<file path="config.mk">
export PLATFORM = asap7
export DESIGN_NAME = mc_controller
export DESIGN_NICKNAME = d
export VERILOG_FILES = /design/src/rtl/mc_ctrl_pkg.sv /design/src/rtl/mc_aludec.sv /design/src/rtl/mc_controller.sv
export SDC_FILE = /design/constraint.sdc
export NUM_CORES = 1
export LEC_CHECK = 0
export BUFFER_PORTS_ARGS = -buffer_cell BUFx2_ASAP7_75t_R
export CAP_MARGIN = 20
export CORE_MARGIN = 1
export CORE_UTILIZATION = 45
export CORNER = BC
export CTS_CLUSTER_SIZE = 8
export DETAILED_ROUTE_END_ITERATION = 10
export GPL_TIMING_DRIVEN = 0
export PLACE_DENSITY = 0.78
export SLEW_MARGIN = 20
export SYNTH_ARGS = -nofsm -noshare
export SYNTH_HDL_FRONTEND = slang
export SYNTH_SLANG_ARGS = --single-unit
</file>
<file path="constraint.sdc">
# times in ps, capacitances in fF
create_clock -name clk -period 380 [get_ports clk]
set_input_delay 76 -clock clk [delete_from_list [all_inputs] [get_ports clk]]
set_output_delay 76 -clock clk [all_outputs]
set_load 10 [all_outputs]
</file>
<file path="src/rtl/mc_ctrl_pkg.sv">
// mc_ctrl_pkg: state encodings, opcode/funct constants and ALU codes for the multicycle MIPS controller (addi support keyed on MC_CTRL_ADDI_EN)
package mc_ctrl_pkg;
  typedef enum logic [3:0] {
    FETCH   = 4'd0,
    DECODE  = 4'd1,
    MEMADR  = 4'd2,
    MEMRD   = 4'd3,
    MEMWB   = 4'd4,
    MEMWR   = 4'd5,
    RTYPEEX = 4'd6,
    RTYPEWB = 4'd7,
    BEQEX   = 4'd8,
    ADDIEX  = 4'd9,
    ADDIWB  = 4'd10,
    JEX     = 4'd11
  } state_t;
  localparam logic [5:0] OP_LW    = 6'b100011;
  localparam logic [5:0] OP_SW    = 6'b101011;
  localparam logic [5:0] OP_RTYPE = 6'b000000;
  localparam logic [5:0] OP_BEQ   = 6'b000100;
  localparam logic [5:0] OP_ADDI  = 6'b001000;
  localparam logic [5:0] OP_J     = 6'b000010;
  localparam logic [5:0] F_ADD = 6'b100000;
  localparam logic [5:0] F_SUB = 6'b100010;
  localparam logic [5:0] F_AND = 6'b100100;
  localparam logic [5:0] F_OR  = 6'b100101;
  localparam logic [5:0] F_SLT = 6'b101010;
  localparam logic [1:0] ALUOP_ADD   = 2'b00;
  localparam logic [1:0] ALUOP_SUB   = 2'b01;
  localparam logic [1:0] ALUOP_FUNCT = 2'b10;
  localparam logic [2:0] ALU_ADD = 3'b010;
  localparam logic [2:0] ALU_SUB = 3'b110;
  localparam logic [2:0] ALU_AND = 3'b000;
  localparam logic [2:0] ALU_OR  = 3'b001;
  localparam logic [2:0] ALU_SLT = 3'b111;
  function automatic logic op_legal(input logic [5:0] op);
`ifdef MC_CTRL_ADDI_EN
    return op inside {OP_LW, OP_SW, OP_RTYPE, OP_BEQ, OP_J, OP_ADDI};
`else
    return op inside {OP_LW, OP_SW, OP_RTYPE, OP_BEQ, OP_J};
`endif
  endfunction
endpackage

</file>
<file path="src/rtl/mc_aludec.sv">
// mc_aludec: maps ALU operation class and funct onto the 3-bit ALU control code
module mc_aludec
  import mc_ctrl_pkg::*;
(
  input  logic [1:0] aluop,
  input  logic [5:0] funct,
  output logic [2:0] alucontrol
);
  logic [2:0] fdec;
  // unknown funct falls back to add so the instruction still writes back
  always_comb begin
    fdec = funct == F_SUB ? ALU_SUB :
           funct == F_AND ? ALU_AND :
           funct == F_OR  ? ALU_OR  :
           funct == F_SLT ? ALU_SLT : ALU_ADD;
    alucontrol = aluop == ALUOP_SUB   ? ALU_SUB :
                 aluop == ALUOP_FUNCT ? fdec    : ALU_ADD;
  end
endmodule

</file>
<file path="src/rtl/mc_controller.sv">
// mc_controller: multicycle MIPS Moore control FSM; addi states exist only with MC_CTRL_ADDI_EN
module mc_controller
  import mc_ctrl_pkg::*;
(
  input  logic       clk,
  input  logic       reset,
  input  logic [5:0] op,
  input  logic [5:0] funct,
  input  logic       zero,
  output logic       pcen,
  output logic       irwrite,
  output logic       memwrite,
  output logic       regwrite,
  output logic       iord,
  output logic       memtoreg,
  output logic       regdst,
  output logic       alusrca,
  output logic [1:0] alusrcb,
  output logic [1:0] pcsrc,
  output logic [2:0] alucontrol,
  output logic       illegal
);
  state_t     state, next;
  logic       pcwrite, branch, irw, mw, rw, ill;
  logic [1:0] aluop;
  // state register; reset jumps straight to FETCH without waiting for a clock
  always_ff @(posedge clk or posedge reset) begin
    if (reset) state <= FETCH;
    else state <= next;
  end
  // next-state decode; unused encodings return to FETCH
  always_comb begin
    next = FETCH;
    case (state)
      FETCH: next = DECODE;
      DECODE:
        case (op)
          OP_LW, OP_SW: next = MEMADR;
          OP_RTYPE:     next = RTYPEEX;
          OP_BEQ:       next = BEQEX;
`ifdef MC_CTRL_ADDI_EN
          OP_ADDI:      next = ADDIEX;
`endif
          OP_J:         next = JEX;
          default:      next = FETCH;
        endcase
      MEMADR:  next = op == OP_SW ? MEMWR : MEMRD;
      MEMRD:   next = MEMWB;
      RTYPEEX: next = RTYPEWB;
`ifdef MC_CTRL_ADDI_EN
      ADDIEX:  next = ADDIWB;
`endif
      default: next = FETCH;
    endcase
  end
  // Moore output decode; unlisted signals stay 0 and aluop defaults to add
  always_comb begin
    pcwrite = 1'b0;
    branch = 1'b0;
    irw = 1'b0;
    mw = 1'b0;
    rw = 1'b0;
    ill = 1'b0;
    iord = 1'b0;
    memtoreg = 1'b0;
    regdst = 1'b0;
    alusrca = 1'b0;
    alusrcb = 2'b00;
    pcsrc = 2'b00;
    aluop = ALUOP_ADD;
    case (state)
      FETCH: begin
        alusrcb = 2'b01;
        irw = 1'b1;
        pcwrite = 1'b1;
      end
      DECODE: begin
        alusrcb = 2'b11;
        ill = !op_legal(op);
      end
`ifdef MC_CTRL_ADDI_EN
      MEMADR, ADDIEX: begin
`else
      MEMADR: begin
`endif
        alusrca = 1'b1;
        alusrcb = 2'b10;
      end
      MEMRD: iord = 1'b1;
      MEMWB: begin
        memtoreg = 1'b1;
        rw = 1'b1;
      end
      MEMWR: begin
        iord = 1'b1;
        mw = 1'b1;
      end
      RTYPEEX: begin
        alusrca = 1'b1;
        aluop = ALUOP_FUNCT;
      end
      RTYPEWB: begin
        regdst = 1'b1;
        rw = 1'b1;
      end
      BEQEX: begin
        alusrca = 1'b1;
        aluop = ALUOP_SUB;
        pcsrc = 2'b01;
        branch = 1'b1;
      end
`ifdef MC_CTRL_ADDI_EN
      ADDIWB: rw = 1'b1;
`endif
      JEX: begin
        pcsrc = 2'b10;
        pcwrite = 1'b1;
      end
      default: ;
    endcase
  end
  // enables are held off while reset is high so no partial write can slip out
  assign pcen     = !reset && (pcwrite || (branch && zero));
  assign irwrite  = !reset && irw;
  assign memwrite = !reset && mw;
  assign regwrite = !reset && rw;
  assign illegal  = !reset && ill;
  mc_aludec u_aludec (
    .aluop      (aluop),
    .funct      (funct),
    .alucontrol (alucontrol)
  );
endmodule

</file>
==> results_dict.tcl, run 1 <==
set metrics [dict create \
    grt_use_total 0.06148 \
    required_ps 304 \
    diodes 0 \
    async_reset_ff_frac 1.000 \
    final.setup_skew_ps 1.125 \
    gp_congestion 0.5007 \
    via_per_inst 5.569 \
    synthFlopType "DFFASRHQNx1" \
    largest_register_ffs 4 \
    synth_fa_ha_area_frac 0 \
    critPathLaunchType "primary input" \
    slew_headroom 0.8443 \
    yosys.area_share.simple 0.4919 \
    num_io_pins 31 \
    cts_made_buffers 3 \
    postCtsHoldBufs 0 \
    post-route-drc-count 0 \
    cts_buffer_depth 2 \
    slew_violations 0 \
    synth_cell_types 25 \
    cts_htree_levels 1 \
    synthToLayoutAreaGrowth_pct 41.26 \
    vias 763 \
    drtPass1Iterations 2 \
    min_period_over_period 0.7261 \
    synth_comb_area_leader "simple AND/OR/NAND/NOR gates" \
    ant_nets 0 \
    port-buffer-count 29 \
    top_register "state" \
    ff2ff_setup_slack_ps 239 \
    clkPwrFrac 0.113 \
    drt_iter0_markers 37 \
    num_rows 15 \
    r2r-start "state[0]$_DFF_PP0_" \
    die_w_um 6.240 \
    synthTopCellsByArea "DFFASRHQNx1 19%, AND3x1 14%, NAND3x1 5.9%" \
    avgSynthCellArea_um2 0.1124 \
    hp-class "primary input to async pin" \
    power_frac_seq 0.128 \
    wl_per_cell_um 1.358 \
    tns_ps 0 \
    finalHoldViolCount 0 \
    overflow 0 \
    p_int_uw 70.41 \
    final_cell_mix "35 x BUFx2, 13 x AND3x1, 9 x INVx1" \
    die_y_um 6.240 \
    syn_inst 72 \
    ir_drop_uv 4517 \
    drive_gt1_frac 0.5234 \
    cp_max_fo 3 \
    dieArea_um2 38.94 \
    ys_seq_elements 4 \
    post_cts_resize_count 0 \
    reg_top3 "state x4" \
    power.switching_uw 76.29 \
    cts_root_buffer "BUFx2" \
    start_util 0.4744 \
    grt_pass1_wl_um 297 \
    p_sw_frac 0.5200 \
    synth-xor-area-share 0.05946 \
    r2r-end "state[2]$_DFF_PP0_" \
    hpwl_um 155.8 \
    r2r_cells 4 \
    worstMarginPinSlew_ps 49.82 \
    setup_viol 0 \
    totalPowerFinal_uw 146.7 \
    p_per_area_nw_per_um2 12830 \
    ys_warn_count 1 \
    clock_latency_ps 25 \
    share_comb_of_total_power 0.759 \
    yosysTopAreaCell "DFFASRHQNx1" \
    final_net_count 124 \
    core_um2 17.06 \
    rsz0062_at_grt "no" \
    grt_pass1_vias 767 \
    arrival_ps 200 \
    cts_setup_buffers 0 \
    synth-compound-area-share 0.1514 \
    routed_wl_um 186 \
    worstSetupPathType "primary input to output pin" \
    fin_util 0.6701 \
    static-leakage-power_nw 6.895 \
    syn-cell-area_um2 8.092 \
    layout_commonest_cell "BUFx2" \
    tritoncts "built" \
    worst_setup_path_end_kind "output pin" \
    ys_seq_area_frac 0.1874 \
    clk_pin_slew_ps 7 \
    status "finished clean" \
    grt_start_max_net_pins 11 \
    min_period_ps 275.9 \
    synth_top_cell_area_share 0.1874 \
    maxCapViolCount 0 \
    clkSinkCount 4 \
    fmax_ghz 3.624 \
]
logic make-up after synthesis:
logic type | Yosys count
simple gates | 38
buf+inv | 15
compound gates | 11
other cells | 1
xor+xnor | 3
flops | 4
layer usage:
layer	GRT usage	vias up	routed length (um)
M7	0	-	0
M6	0	0	0
M5	0.03682	0	14
M4	0.02781	15	29
M3	0.1292	61	87
M2	0.1082	365	55
M1	-	322	-
per-stage QoR:
stage	instance area, um2	cells	hold WS (ps)	worst slack, ps
final	11.43	137	59.83	104.1
after global routing	11.43	137	59.83	101.6
after CTS	11.43	137	59.92	103.8
after detailed placement	11.21	134	66.47	104.0
after global placement	11.21	134	63.90	104.8
after floorplan	8.223	75	61.84	130.9
cells in the mapped netlist (all sizes together), types with 2 or more instances:
| master | number |
|---|---|
| NAND3 | 3 |
| AND4 | 4 |
| OA211 | 2 |
| AND3 | 13 |
| XOR2 | 3 |
| OR3 | 2 |
| INV | 10 |
| BUF | 5 |
| AND2 | 5 |
| AO21 | 4 |
| OR2 | 2 |
| DFFASRHQN | 4 |
| NOR2 | 4 |
| OA21 | 2 |
| AND5 | 4 |
critical path: stages:
cell,delay [ps]
BUFx2,14
OR3x2,30
OR2x2,21
OR3x1,20
AND4x2,14
BUFx2,24
worst max-delay path by stage:
stage | depth (start not counted) | end | start | slack (ps)
2_1_floorplan | 5 | illegal | op[1] | 131
3_3_place_gp | 6 | illegal | op[5] | 105
3_5_place_dp | 6 | illegal | op[5] | 104
4_1_cts | 6 | illegal | op[5] | 104
5_1_grt | 6 | illegal | op[5] | 102
6_report | 6 | illegal | op[5] | 104
power groups by stage:
stage               Sequential, mW  Combinational (mW)  Clock [mW]
floorplan                   0.0186              0.0919           0
global placement            0.0188               0.111           0
detailed placement          0.0190               0.111           0
CTS                         0.0188               0.112      0.0166
global route                0.0190               0.114      0.0175
finish                      0.0187               0.111      0.0166
cell type report:
type                            count  area [um2]
Sequential cell                     4       1.516
Fill cell                         110       5.628
Timing Repair Buffer               29       2.114
Buffer                              5      0.3937
Inverter                           10      0.4520
Multi-Input combinational cell     52       5.686
Tap cell                           30      0.8748
Tie cell                            4      0.1750
Clock buffer                        3      0.2187
Power figures use the tool's default switching activity.
==> run 2, diff against run 1 <==
--- a/config.mk
+++ b/config.mk
@@ -5,15 +5,16 @@
 export SDC_FILE = /design/constraint.sdc
 export NUM_CORES = 1
 export LEC_CHECK = 0
+export ABC_AREA = 1
 export BUFFER_PORTS_ARGS = -buffer_cell BUFx2_ASAP7_75t_R
 export CAP_MARGIN = 20
 export CORE_MARGIN = 1
-export CORE_UTILIZATION = 45
+export CORE_UTILIZATION = 44
 export CORNER = BC
 export CTS_CLUSTER_SIZE = 8
 export DETAILED_ROUTE_END_ITERATION = 10
 export GPL_TIMING_DRIVEN = 0
-export PLACE_DENSITY = 0.78
+export PLACE_DENSITY = 0.76
 export SLEW_MARGIN = 20
 export SYNTH_ARGS = -nofsm -noshare
 export SYNTH_HDL_FRONTEND = slang
==> constraint.sdc (replaced) <==
# times in ps, capacitances in fF
create_clock -name clk -period 235 [get_ports clk]
set_input_delay 47 -clock clk [delete_from_list [all_inputs] [get_ports clk]]
set_output_delay 47 -clock clk [all_outputs]
set_load 10 [all_outputs]
==> run 2 against run 1 <==
- utilization down 2.6 points
- sequential cell count unchanged
- critical path depth unchanged
- cell area grew 23%
- register-to-register slack lost 140 ps
- worst hold slack got worse by 27 ps
- setup slack lost 99 ps
- non-clock buffer count increased by 1
- sequential share of layout area fell by 2.5 points
==> results_dict.tcl, run 2 <==
set metrics [dict create \
    status "finished clean" \
    grt_use_total 0.05516 \
    slew_headroom 0.8588 \
    num_rows 17 \
    drt_iter0_markers 13 \
    clock_latency_ps 25 \
    grt_pass1_vias 817 \
    yosys.area_share.simple 0.5919 \
    async_reset_ff_frac 1.000 \
    drive_gt1_frac 0.4924 \
    tns_ps 0 \
    syn-cell-area_um2 10.08 \
    hp-class "primary input to async pin" \
    worst_setup_path_end_kind "output pin" \
    final-seq-area_um2 1.516 \
    via_per_inst 4.994 \
    ir_drop_uv 7257 \
    synth-compound-area-share 0.1592 \
    cp_max_fo 5 \
    fin_util 0.6437 \
    synth_top_cell_area_share 0.1505 \
    synth_fa_ha_area_frac 0 \
    multi_input_area_um2 7.567 \
    synth_common_cells "14 x NAND2x1, 12 x INVx1, 9 x AND2x2, 9 x NOR2x1" \
    worstSetupPathType "register to output pin" \
    required_ps 188 \
    place_area_um2 13.38 \
    core_um2 21.81 \
    worstMarginPinSlew_ps 45.19 \
    clk_pin_slew_ps 8 \
    final_net_count 149 \
    start_util 0.4619 \
    arrival_ps 183 \
    port-buffer-count 30 \
    grt_pass1_wl_um 318 \
    ys_warn_count 1 \
    r2r-end "state[2]$_DFF_PP0_" \
    final.setup_skew_ps 1.373 \
    ff2ff_setup_slack_ps 97 \
    diodes 0 \
    synthFlopType "DFFASRHQNx1" \
    ys_seq_elements 4 \
    totalPowerFinal_uw 273.3 \
    setup_viol 0 \
    largest_register_ffs 4 \
    synthTopCellsByArea "DFFASRHQNx1 15%, NAND2x1 12%, AND2x2 7.8%" \
    holdWs_ps 32.81 \
    wl_per_cell_um 1.145 \
    static-leakage-power_nw 9.222 \
    reg_top3 "state x4" \
    maxCapViolCount 0 \
    critPathLaunchType "register" \
    ys_seq_area_frac 0.1505 \
    r2r_cells 6 \
    final_cell_mix "31 x BUFx2, 14 x NAND2x1, 12 x INVx1" \
    stdcell_count 166 \
    design_area_um2 14.04 \
    finalHoldViolCount 0 \
    min_period_ps 229.6 \
    synth_comb_area_leader "simple AND/OR/NAND/NOR gates" \
    overflow 0 \
    die_w_um 6.785 \
    gp_congestion 0.4573 \
    critPathLaunch "state[2]$_DFF_PP0_" \
    synth_cell_types 24 \
    synthToLayoutAreaGrowth_pct 39.36 \
    routed_wl_um 190 \
    min_period_over_period 0.9771 \
    crit_end "alucontrol[2]" \
    die_y_um 6.785 \
    avgSynthCellArea_um2 0.1095 \
    ant_nets 0 \
    num_io_pins 31 \
    hpwl_um 169 \
    fillers 135 \
    yosysTopAreaCell "DFFASRHQNx1" \
    top_register "state" \
    tritoncts "built" \
    clkSinkCount 4 \
    grt_start_max_net_pins 9 \
    fmax_ghz 4.355 \
    syn_inst 92 \
    synth-xor-area-share 0 \
    cts_buffer_depth 2 \
    p_per_area_nw_per_um2 19460 \
    place_inst 159 \
    cts_made_buffers 3 \
    dieArea_um2 46.04 \
    postCtsHoldBufs 0 \
    vias 829 \
    post-route-drc-count 0 \
    cts_htree_levels 1 \
    drtPass1Iterations 2 \
    layout_commonest_cell "BUFx2" \
    synth_most_common_cell "NAND2x1" \
    cts_root_buffer "BUFx2" \
    worst_slack_ps 5.393 \
    place_ws_ps 23.36 \
    r2r-start "state[3]$_DFF_PP0_" \
    slew_violations 0 \
]
==> run 2: cell types whose count changed after synthesis, sizes merged, moves of 2 or more <==
cell,delta
OR3,-2
OAI21,+6
INV,+6
AND5,-4
NAND2,+17
AND2,+6
OA211,-2
AND3,-6
NOR2,+10
XOR2,-3
AND4,-3
AOI21,+3
AO21,-2
BUF,-4
==> run 2: logic make-up after synthesis <==
logic type             Yosys count
DFF                              4
other                            1
and+or+nand+nor                 56
AOI/OAI and AO/OA               14
buffers and inverters           17
==> run 2: critical path: stages (launching register included) <==
cell and delay [ps]:
DFFASRHQNx1 57, BUFx3 20, AND4x1 25, BUFx6f 14
INVx1 7, OAI21x1 5, BUFx2 27
==> run 2: worst min-delay path by stage <==
stage,to,slack (ps),cells past startpoint
floorplan,state[0]$_DFF_PP0_,45,1
global placement,state[0]$_DFF_PP0_,60,2
detailed placement,state[0]$_DFF_PP0_,61,2
CTS,state[0]$_DFF_PP0_,33,2
global route,state[0]$_DFF_PP0_,34,2
finish,state[0]$_DFF_PP0_,33,2
==> run 2: layout make-up <==
class / count / share of cell area
multi-input cells: 70 / 0.5389
repair buffers: 34 / 0.1869
flip-flops and latches: 4 / 0.1080
well taps: 34 / 0.07061
inverters: 16 / 0.05711
clock buffers: 3 / 0.01558
tie cells: 4 / 0.01246
plain buffers: 1 / 0.01038
==> run 2: layer usage <==
layer	wire length, um	part of all wire	GRT usage
M5	11	0.058	0.02365
M2	63	0.33	0.09741
M3	93	0.49	0.1223
M4	22	0.12	0.02406
M6	0	0	0
M7	0	0	0
==> run 2: where the power goes <==
part	total (mW)	switching, mW	leakage [nW]	internal, mW
combinational	0.214	0.138	8.67	0.0764
sequential	0.0320	0.00555	0.421	0.0265
clock	0.0270	0.0102	0.130	0.0168
==> run 2: timing repair <==
action | 4_1_cts | 5_1_grt
resized for setup | 0 | 2
pin swaps | 0 | 0
setup buffers | 2 | 2
setup endpoints to repair | 2 | 2
==> run 3, diff against run 2 <==
--- a/config.mk
+++ b/config.mk
@@ -8,13 +8,16 @@
 export ABC_AREA = 1
 export BUFFER_PORTS_ARGS = -buffer_cell BUFx2_ASAP7_75t_R
 export CAP_MARGIN = 20
+export CELL_PAD_IN_SITES_DETAIL_PLACEMENT = 0
+export CELL_PAD_IN_SITES_GLOBAL_PLACEMENT = 1
 export CORE_MARGIN = 1
-export CORE_UTILIZATION = 44
+export CORE_UTILIZATION = 32
 export CORNER = BC
 export CTS_CLUSTER_SIZE = 8
 export DETAILED_ROUTE_END_ITERATION = 10
 export GPL_TIMING_DRIVEN = 0
-export PLACE_DENSITY = 0.76
+export PLACE_DENSITY_LB_ADDON = 0.1
+export SKIP_CTS_REPAIR_TIMING = 1
 export SLEW_MARGIN = 20
 export SYNTH_ARGS = -nofsm -noshare
 export SYNTH_HDL_FRONTEND = slang
==> constraint.sdc (replaced) <==
# times in ps, capacitances in fF
create_clock -name clk -period 210 [get_ports clk]
set_input_delay 42 -clock clk [delete_from_list [all_inputs] [get_ports clk]]
set_output_delay 42 -clock clk [all_outputs]
set_load 10 [all_outputs]
==> run 3 against run 2 <==
- via count grew 1.7%
- utilization is 14 points lower
- clock skew down 0.46 ps
- die area rose by 26%
- sequential cell count did not move
- cell count rose by 6.6%
- cell area rose by 8.1%
- register-to-register slack lost 36 ps
- the flow now finishes with violations (negative setup slack)
- setup slack worse by 9.5 ps
==> results_dict.tcl, run 3 (same netlist as run 2, synthesis figures left out) <==
set metrics [dict create \
    status "finished with violations" \
    violations "negative setup slack" \
    gp_congestion 0.4694 \
    final_net_count 154 \
    place_inst 165 \
    min_period_ps 214.1 \
    core_um2 30.03 \
    hp-class "primary input to async pin" \
    top_register "state" \
    reg_top3 "state x4" \
    port-buffer-count 30 \
    die_y_um 7.611 \
    slew_headroom 0.8612 \
    fmax_ghz 4.672 \
    slew_violations 0 \
    multi_input_area_um2 7.582 \
    stdcell_count 177 \
    clkSinkCount 4 \
    worst_setup_path_end_kind "output pin" \
    layout_commonest_cell "BUFx2" \
    worstMarginPinSlew_ps 44.41 \
    p_int_uw 149.1 \
    drtPass1Iterations 2 \
    holdWs_ps 28.36 \
    critPathLaunchType "register" \
    start_util 0.3354 \
    diodes 0 \
    route.m3.wl_um 97 \
    synthToLayoutAreaGrowth_pct 50.65 \
    clkPwrFrac 0.091 \
    top_layer "M5" \
    arrival_ps 172 \
    post-route-drc-count 0 \
    tritoncts "built" \
    ant_nets 0 \
    final.setup_skew_ps 0.9160 \
    p_per_area_nw_per_um2 21420 \
    die_w_um 7.611 \
    ir_drop_uv 6781 \
    routed_wl_um 197 \
    vias 843 \
    grt_pass1_wl_um 322 \
    cp_max_fo 8 \
    grt_use_total 0.04155 \
    cts_made_buffers 3 \
    cts_root_buffer "BUFx2" \
    worst_slack_ps -4.061 \
    num_io_pins 31 \
    hpwl_um 169.6 \
    fillers 188 \
    share_comb_of_total_power 0.800 \
    overflow 0 \
    min_period_over_period 1.019 \
    totalPowerFinal_uw 325.2 \
    power_frac_seq 0.108 \
    cts_htree_levels 1 \
    p_sw_frac 0.5415 \
    maxCapViolCount 0 \
    static-leakage-power_nw 10.92 \
    grt_pass1_vias 799 \
    clock_latency_ps 25 \
    power.switching_uw 176.1 \
    cts_buffer_depth 2 \
    num_rows 20 \
    drive_gt1_frac 0.5255 \
    via_per_inst 4.763 \
    tns_ps -10.79 \
    wl_per_cell_um 1.113 \
    rsz0062_at_grt "yes" \
    clk_pin_slew_ps 7 \
    drt_iter0_markers 4 \
    setup_viol 3 \
    final-seq-area_um2 1.516 \
    worstSetupPathType "register to output pin" \
    dieArea_um2 57.93 \
    grt_start_max_net_pins 9 \
    finalHoldViolCount 0 \
    required_ps 168 \
    largest_register_ffs 4 \
    wl_m4_um 17 \
    wl_m2_um 67 \
    final_cell_mix "25 x BUFx2, 14 x NAND2x1, 11 x INVx1" \
]
## run 3: cell types whose count changed in the layout (fill, tap and decap cells not counted), sizes merged
cell	before	now
BUF	38	43
## run 3: final timing paths
check	to	start	depth (start not counted)	slack (ps)
min in group clk	state[0]$_DFF_PP0_	op[1]	3	40
max in group asynchronous	state[1]$_DFF_PP0_	reset	2	170
worst min-delay path	state[2]$_DFF_PP0_	reset	2	28
worst max-delay path	illegal	state[2]$_DFF_PP0_	6	-4
worst min register to register	state[1]$_DFF_PP0_	state[1]$_DFF_PP0_	5	74
worst max register to register	state[1]$_DFF_PP0_	state[2]$_DFF_PP0_	5	62
## run 3: power by group through the flow
stage / registers (mW) / logic [mW] / clock network [mW]
after floorplan: 0.0462 / 0.178 / 0
after global placement: 0.0480 / 0.214 / 0
after detailed placement: 0.0476 / 0.215 / 0
after CTS: 0.0473 / 0.215 / 0.0302
after global routing: 0.0354 / 0.269 / 0.0323
final: 0.0352 / 0.260 / 0.0297
## run 3: worst max-delay path, stage by stage (launching register included)
cell         delay (ps)
DFFASRHQNx1          57
AND2x4               26
NAND2x2              12
NOR2x1                9
NAND2x1              12
NOR2x2               11
BUFx6f               17
## run 3: metrics by stage
| stage | instance area [um2] | utilization | setup slack [ps] |
|---|---|---|---|
| finish | 15.18 | 0.5053 | -4.061 |
| global route | 15.18 | 0.5053 | -10.12 |
| CTS | 13.78 | 0.4587 | -25.87 |
| detailed placement | 13.56 | 0.4515 | 1.861 |
| global placement | 13.56 | 0.4515 | 1.720 |
| floorplan | 10.21 | - | 12.61 |
## run 3: area by class of cell
cell class / instances / share of cell area
Multi-Input combinational cell: 70 / 0.4995
Clock buffer: 3 / 0.01441
Inverter: 16 / 0.05379
Sequential cell: 4 / 0.09990
Tap cell: 40 / 0.07685
Tie cell: 4 / 0.01153
Timing Repair Buffer: 40 / 0.2440
## run 3: metal layers
metal	track usage	vias to the layer above
M5	0.02165	0
M1	-	373
M2	0.09167	408
M3	0.07926	43
M6	0	0
M4	0.01201	19
M7	0	-
